`src/rtl/clk_burst_ctl.sv`:
```
// Gated clock-enable controller: stop/run/single/burst, parity-error stop, EBOX sync divider.
module clk_burst_ctl #(
  parameter int unsigned NCHAN    = 8,
  parameter int unsigned CNT_W    = 8,
  parameter int unsigned NSRC     = 4,
  parameter int unsigned SYNC_DIV = 4
) (
  input  logic             clk_h,
  input  logic             reset_h,
  input  logic [2:0]       func_h,
  input  logic             func_go_h,
  input  logic [CNT_W-1:0] burst_cnt_h,
  input  logic [NCHAN-1:0] chan_en_h,
  input  logic [NSRC-1:0]  par_err_h,
  input  logic [NSRC-1:0]  par_chk_en_h,
  input  logic             err_stop_en_h,
  output logic [NCHAN-1:0] clk_en_h,
  output logic             ebox_sync_h,
  output logic             running_h,
  output logic             burst_busy_h,
  output logic             error_stop_h,
  output logic [NSRC-1:0]  err_src_h,
  output logic [CNT_W-1:0] burst_left_h
);

  localparam int unsigned    PH_W    = (SYNC_DIV > 1) ? $clog2(SYNC_DIV) : 1;
  localparam logic [PH_W-1:0] PH_LAST = PH_W'(SYNC_DIV - 1);

  typedef enum logic [2:0] {
    ST_STOP, ST_RUN, ST_SINGLE, ST_BURST, ST_ERRSTOP
  } state_t;

  state_t           state, state_nx;
  logic [CNT_W-1:0] left, left_nx;
  logic [NSRC-1:0]  src, src_nx;
  logic [PH_W-1:0]  phase;
  logic [NSRC-1:0]  masked;
  logic             tick;
  logic             err;

  always_comb begin
    tick   = (state == ST_RUN) || (state == ST_SINGLE) || (state == ST_BURST);
    masked = par_err_h & par_chk_en_h;
    err    = tick & err_stop_en_h & (|masked);
  end

  // Precedence: autonomous progression, then strobe override, then error wins.
  always_comb begin
    state_nx = state;
    left_nx  = left;
    src_nx   = src;

    case (state)
      ST_SINGLE: state_nx = ST_STOP;
      ST_BURST: begin
        if (left == CNT_W'(1)) begin
          state_nx = ST_STOP;
          left_nx  = '0;
        end else begin
          left_nx = left - CNT_W'(1);
        end
      end
      default: ;
    endcase

    if (state == ST_ERRSTOP) begin
      if (func_go_h && (func_h == 3'd5)) begin
        state_nx = ST_STOP;
        src_nx   = '0;
      end
    end else if (func_go_h) begin
      case (func_h)
        3'd1: begin state_nx = ST_STOP;   left_nx = '0; end
        3'd2: begin state_nx = ST_RUN;    left_nx = '0; end
        3'd3: begin state_nx = ST_SINGLE; left_nx = '0; end
        3'd4: begin
          if (burst_cnt_h != '0) begin
            state_nx = ST_BURST;
            left_nx  = burst_cnt_h;
          end
        end
        default: ;
      endcase
    end

    if (err) begin
      state_nx = ST_ERRSTOP;
      src_nx   = masked;
      left_nx  = '0;
    end
  end

  always_ff @(posedge clk_h or posedge reset_h) begin
    if (reset_h) begin
      state <= ST_STOP;
      left  <= '0;
      src   <= '0;
      phase <= '0;
    end else begin
      state <= state_nx;
      left  <= left_nx;
      src   <= src_nx;
      if (tick) begin
        phase <= (phase == PH_LAST) ? '0 : phase + PH_W'(1);
      end
    end
  end

  assign clk_en_h     = chan_en_h & {NCHAN{tick}};
  assign ebox_sync_h  = tick & (phase == '0);
  assign running_h    = tick;
  assign burst_busy_h = (state == ST_BURST);
  assign error_stop_h = (state == ST_ERRSTOP);
  assign err_src_h    = src;
  assign burst_left_h = left;

endmodule

```
`config.mk`:
```
export PLATFORM = ihp-sg13g2
export DESIGN_NAME = clk_burst_ctl
export DESIGN_NICKNAME = d
export VERILOG_FILES = /design/src/rtl/clk_burst_ctl.sv
export SDC_FILE = /design/constraint.sdc
export NUM_CORES = 1
export LEC_CHECK = 0
export BUFFER_PORTS_ARGS = -buffer_cell sg13g2_buf_2
export CORE_AREA = 22 22 86 89
export CTS_CLUSTER_DIAMETER = 60
export DETAILED_ROUTE_END_ITERATION = 10
export DIE_AREA = 0 0 108 111
export GPL_ROUTABILITY_DRIVEN = 0
export GPL_TIMING_DRIVEN = 0
export PLACE_DENSITY_LB_ADDON = 0.2
export SLEW_MARGIN = 40
export SYNTH_ARGS = -nofsm -noshare
export SYNTH_HDL_FRONTEND = slang
export SYNTH_SLANG_ARGS = --single-unit
```
`constraint.sdc`:
```
create_clock -name clk_h -period 3.5 [get_ports clk_h]
set_clock_uncertainty 0.2 [all_clocks]
set_input_delay 0.7 -clock clk_h [delete_from_list [all_inputs] [get_ports clk_h]]
set_output_delay 0.7 -clock clk_h [all_outputs]
set_load 0.005 [all_outputs]
```
Word level (Yosys, flattened, before mapping)
Cells that the tools add are included.
{ "word_totals": {"register_bits": 17, "latchBits": 0, "mem_bits_rw": 0, "romBits": 0, "out_inout_bits": 24, "memories": 0} }
{ "classes": {"addsub": 2, "n_mul": 0, "div": 0, "n_lt_le_gt_ge": 0, "n_eq_ne": 11, "n_shift": 0, "n_mux": 19, "bitwise_logic": 5, "n_reduce_logical": 10} }
{ "op_table": {"columns": ["op", "count"], "rows": [
  ["$mux 8", 6],
  ["$mux 3", 6],
  ["$pmux 8 s2", 1],
  ["$eq 3x2->1 const B", 4],
  ["$mux 4", 3],
  ["$pmux 3 s4", 1],
  ["$eq 3x3->1 const B", 3],
  ["$and 8x8->8", 1],
  ["$eq 8x1->1 const B", 1],
  ["$reduce_bool 8->1", 1],
  ["$sub 8x1->8 const B", 1],
  ["$eq 3x1->1 const B", 2],
  ["$pmux 3 s2", 1],
  ["$and 4x4->4", 1],
  ["$reduce_bool 2->1", 2],
  ["$reduce_or 4->1", 1],
  ["$and 1x1->1", 3],
  ["$reduce_or 3->1", 1],
  ["$add 2x1->2 const B", 1],
  ["$eq 2x2->1 const B", 1],
  ["$logic_not 2->1", 1],
  ["$logic_or 1x1->1", 2],
  ["$mux 2", 1],
  ["$reduce_and 2->1", 1],
  ["$logic_and 1x1->1", 1]
]} }

Logic depth before layout (Yosys ltp)
{ "depth": {"word_depth": 8, "mapped_depth": 6, "depth_no_buf": 5} }

Worst setup path after synthesis
No wires, ideal clock.
{ "synth_timing": {"path_kind": "input-to-reg", "start": "input port burst_cnt_h[6]", "end": "register left[7] (netlist: burst_left_h[7])", "setup_ps": 127, "arrival_time_ps": 1356, "slack_ps": 1816, "cell_stages": 6, "n_path_buf": 1, "cell_sequence": "nor4_1 > nand2_1 > a22oi_1 > buf_4 > o21ai_1 > o21ai_1"} }
{ "synth_between": {"elab_chain_cells": 6} }
{ "synth_rtl": {"columns": ["element", "line_no", "rtl"], "rows": [
  ["from (decl)", "12", "input logic [CNT_W-1:0] burst_cnt_h,"],
  ["$reduce_bool 8->1", "77", "if (burst_cnt_h != '0) begin"],
  ["$mux 8", "77", null],
  ["$pmux 8 s2", "72", "case (func_h)"],
  ["$mux 8", "71", "end else if (func_go_h) begin"],
  ["$mux 8", "66", "if (state == ST_ERRSTOP) begin"],
  ["$mux 8", "86", "if (err) begin"],
  ["named net left_nx[7]", "34", "logic [CNT_W-1:0] left, left_nx;"],
  ["to (signal assigned)", "101", "left <= left_nx;"],
  ["to (decl)", "34", null]
]} }
The timed path passes the listed nets, and every way through them passes these cells.
A chain may end at the register's enable or synchronous reset.

Worst setup path in the final report
{ "layout_timing": {"start": "register state[1]", "end": "output port clk_en_h[2]"} }
{ "layout_between": {"elab_chain_cells": 4, "elab_cells_between_ends": 6, "classes_between": "eq/ne (3); bitwise (1); reduce/logical (2)"} }
{ "layout_rtl": {"columns": ["element", "line_no", "rtl"], "rows": [
  ["from (decl)", "33", "state_t state, state_nx;"],
  ["from (signal assigned)", "100", "state <= state_nx;"],
  ["$eq 3x1->1 or $eq 3x2->1 (tied branches)", "42", "tick = (state == ST_RUN) || (state == ST_SINGLE) || (state == ST_BURST);"],
  ["$logic_or 1x1->1", "42", null],
  ["$logic_or 1x1->1 *", "42", null],
  ["$and 8x8->8 *", "109", "assign clk_en_h = chan_en_h & {NCHAN{tick}};"],
  ["to (decl)", "17", "output logic [NCHAN-1:0] clk_en_h,"]
]} }
Mark *: on every way between the ends. The rest lies on a longest branch, timed or not.

==> summary.md <==
| Metric | Value |
|---|---|
| Run status | completed |
| Power per cell area | ~280 nW/um^2 |
| P_leak | 101 nW |
| Antenna Diode Count | 0 |
| 1st-iter DRT viols | 64 |
| Post-Syn Area per Cell | roughly 15 um^2 |
| Synth-to-layout area growth | 29.8% |
| Yosys warns | 1 |
| Slew @ Worst Pin | 317 ps |
| Drt total wl | roughly 5.3 mm |
| Clk sinks | 17 |
| Post-CTS Hold Fix Bufs | 0 |
| Die width | 108 um |
| DRC viols | 0 |
| Starting Density | about half |
| CP endpoint kind | primary output |
| Die area | 12,000 um^2 |
| Wire length per cell | 26.0 um |
| CTS root buf | buf_2 |
| Reg clk slew, reported paths | 60 ps |
| Fin crit period | 2080 ps |
| Max-fanout violation count | 0 |
| Final Hold Vio Count | 0 |
| CTS tree | done |
| WP data required | 2600 ps |
| Crit path launch type | register |
| Cells after DPL | 196 |
| Critical path fanouts, max | 8 |
| Fin nets | 234 |
| Htree depth | 2 |
| Worst path depth | 6 |
| Pin count of the biggest net entering global routing | 9 |
| Vert. Die Dim | about 110 um |
| Hold Crit Class | register to register |
| Syn_nets | 166 |
| CP Class | register to primary output |
| Hold path depth | 1 |
| Slew Viols, Final | 0 |
| Clk buf depth | 2 |
| Final cycle utilization of the critical path | 59.6% |
| Max stage delay cell, worst path | nor2_1 |
| Family with the most delay on the worst path | simple AND/OR/NAND/NOR gates |
| Max Freq | between 400 and 500 MHz |
| Vias in the first global route | 1,214 |
| Largest stage delay, worst path | roughly 240 ps |
| Post-Syn Area | 2020 um^2 |
| Setup TNS | 0 ps |
| Post-CTS Setup Bufs | 0 |
| Seq/Total Area, Yosys | about two fifths |
| Via density | 5.84 |
| Layout cell share with drive strength beyond 1 | 34.3% |
| All-Layer GR Usage | 6.39% |
| R2R cell count | 7 |
| CTS Buf Count | 5 |
| CP cell instances | nor2_1 -> nor2_1 -> buf_1 -> buf_1 -> and2_1 -> buf_2 |
| Total grt overflow | 0 |
| Dpl hpwl | approximately 4.4 mm |
| Initial antenna violation count | 0 |
| Io pins | 55 |
| Final std cells w/o fill | about 200 |
| Final setup fails | 0 |
| Routed vias | 1,192 |
| Core area | 4100 um^2 |
| Library cells used by synthesis | 29 |
| Worst-Skew Late Latency | 190 ps |
| RSZ-0062 raised after global routing | false |
| First-pass GRT wire length | 8.29 mm |
| Post-cts sizing count | 0 |
| Relative slew slack | 87.4% |
| Yosys reg bits | 17 |
| I/O Buffers | 54 |
| Synthesized instance count | approximately 140 |
| Tap cells | 0 |
| VDD IR max | 0.00168 V |
| FP Rows | 17 |
| Worst Path Buf+Inv | 3 |
| Max-cap check violation count | 0 |
| First-pass iteration count of the detailed router | 4 |
| Antenna viol nets, final | 0 |
| CP arrival | 1180 ps |
## layout make-up
| class | count | area, um^2 |
|---|---|---|
| repair buffers | 61 | 541 |
| plain buffers | 3 | 36.3 |
| multi-input cells | 109 | 1120 |
| clock inverters | 3 | 16.3 |
| clock buffers | 5 | 45.4 |
| fillers | 246 | 1480 |
| inverters | 6 | 32.7 |
| flip-flops and latches | 17 | 833 |
## cells by family after synthesis
| logic type | after synthesis | synth area share (%) |
|---|---|---|
| AND/OR/NAND/NOR | 67 | 32.3 |
| AO/OA/AOI/OAI | 35 | 18.1 |
| flip-flops | 17 | 41.2 |
| XOR/XNOR | 7 | 5.02 |
| buffers and inverters | 9 | 3.41 |
## sequential cells by signal, indices dropped and copies added (netlist names)
register / cells
burst_left_h: 8
err_src_h: 4
state: 3
phase: 2
## cells in the mapped netlist
| library cell | n | share of area, % |
|---|---|---|
| dfrbpq_1 | 17 | 41 |
| nand2_1 | 17 | 6.1 |
| o21ai_1 | 15 | 6.7 |
| and2_1 | 11 | 4.9 |
| nor2_1 | 9 | 3.2 |
| a21oi_1 | 8 | 3.6 |
| inv_1 | 6 | 1.6 |
| a21o_1 | 5 | 3.1 |
| nand3_1 | 5 | 2.2 |
| xnor2_1 | 4 | 2.9 |
| a221oi_1 | 3 | 2.2 |
| nand2b_1 | 3 | 1.3 |
| nand3b_1 | 3 | 1.9 |
| nor3_1 | 3 | 1.3 |
| nor4_2 | 3 | 3.2 |
| or4_1 | 3 | 2.2 |
| xor2_1 | 3 | 2.2 |
| a21oi_2 | 2 | 1.4 |
| a22oi_1 | 2 | 1.1 |
| buf_4 | 2 | 1.4 |
| nor2b_1 | 2 | 0.90 |
| nor4_1 | 2 | 1.1 |
| and4_1 | 1 | 0.72 |
| buf_1 | 1 | 0.36 |
| nor2_2 | 1 | 0.54 |
| nor2b_2 | 1 | 0.63 |
| nor3_2 | 1 | 0.81 |
| or2_2 | 1 | 0.54 |
| or3_1 | 1 | 0.63 |
## power by group
part	switching (mW)	total, mW	internal (mW)
sequential	0.0510	0.414	0.363
clock	0.0464	0.0774	0.0310
combinational	0.122	0.250	0.128
## worst paths after layout
| kind | startpoint | end | slack [ps] |
|---|---|---|---|
| worst max-delay path | state[1]$_DFF_PP0_ | clk_en_h[2] | 1420 |
| worst min-delay path | phase[0]$_DFFE_PP0P_ | phase[0]$_DFFE_PP0P_ | 110 |
| worst max register to register | state[2]$_DFF_PP0_ | burst_left_h[6]$_DFF_PP0_ | 1970 |
| worst min register to register | phase[0]$_DFFE_PP0P_ | phase[0]$_DFFE_PP0P_ | 110 |
| max in group asynchronous | reset_h | err_src_h[0]$_DFFE_PP0P_ | 1960 |
| min in group asynchronous | reset_h | burst_left_h[7]$_DFF_PP0_ | 570 |
## layer usage
| metal | vias to the layer above | GRT usage (%) | wire, um |
|---|---|---|---|
| Metal5 | - | 0 | 0 |
| Metal4 | 0 | 0 | 55 |
| Metal3 | 18 | 9.42 | 2280 |
| Metal2 | 550 | 17.3 | 2970 |
| Metal1 | 624 | - | - |
## per-stage QoR
stage	setup WS [ps]	power (mW)	instance area [um^2]	util (%)	hold slack, ps
after floorplan	1820	0.547	2020	-	60.9
after global routing	1310	0.786	2630	64.0	122
after global placement	1560	0.649	2510	61.3	73.1
final	1420	0.742	2630	64.0	106
after detailed placement	1570	0.669	2560	62.5	86.4
after CTS	1440	0.745	2630	64.0	106
## cell usage in the layout, fill, tap and decap left out, types with 5 or more instances in the layout
master and count:
a21oi_1 8, inv_1 9, o21ai_1 15, buf_1 8, nand3_1 5, a21o_1 5
nand2_1 17, dfrbpq_1 17, and2_1 11, buf_2 59, nor2_1 9
Note: power is estimated with default switching activity, not from simulation.
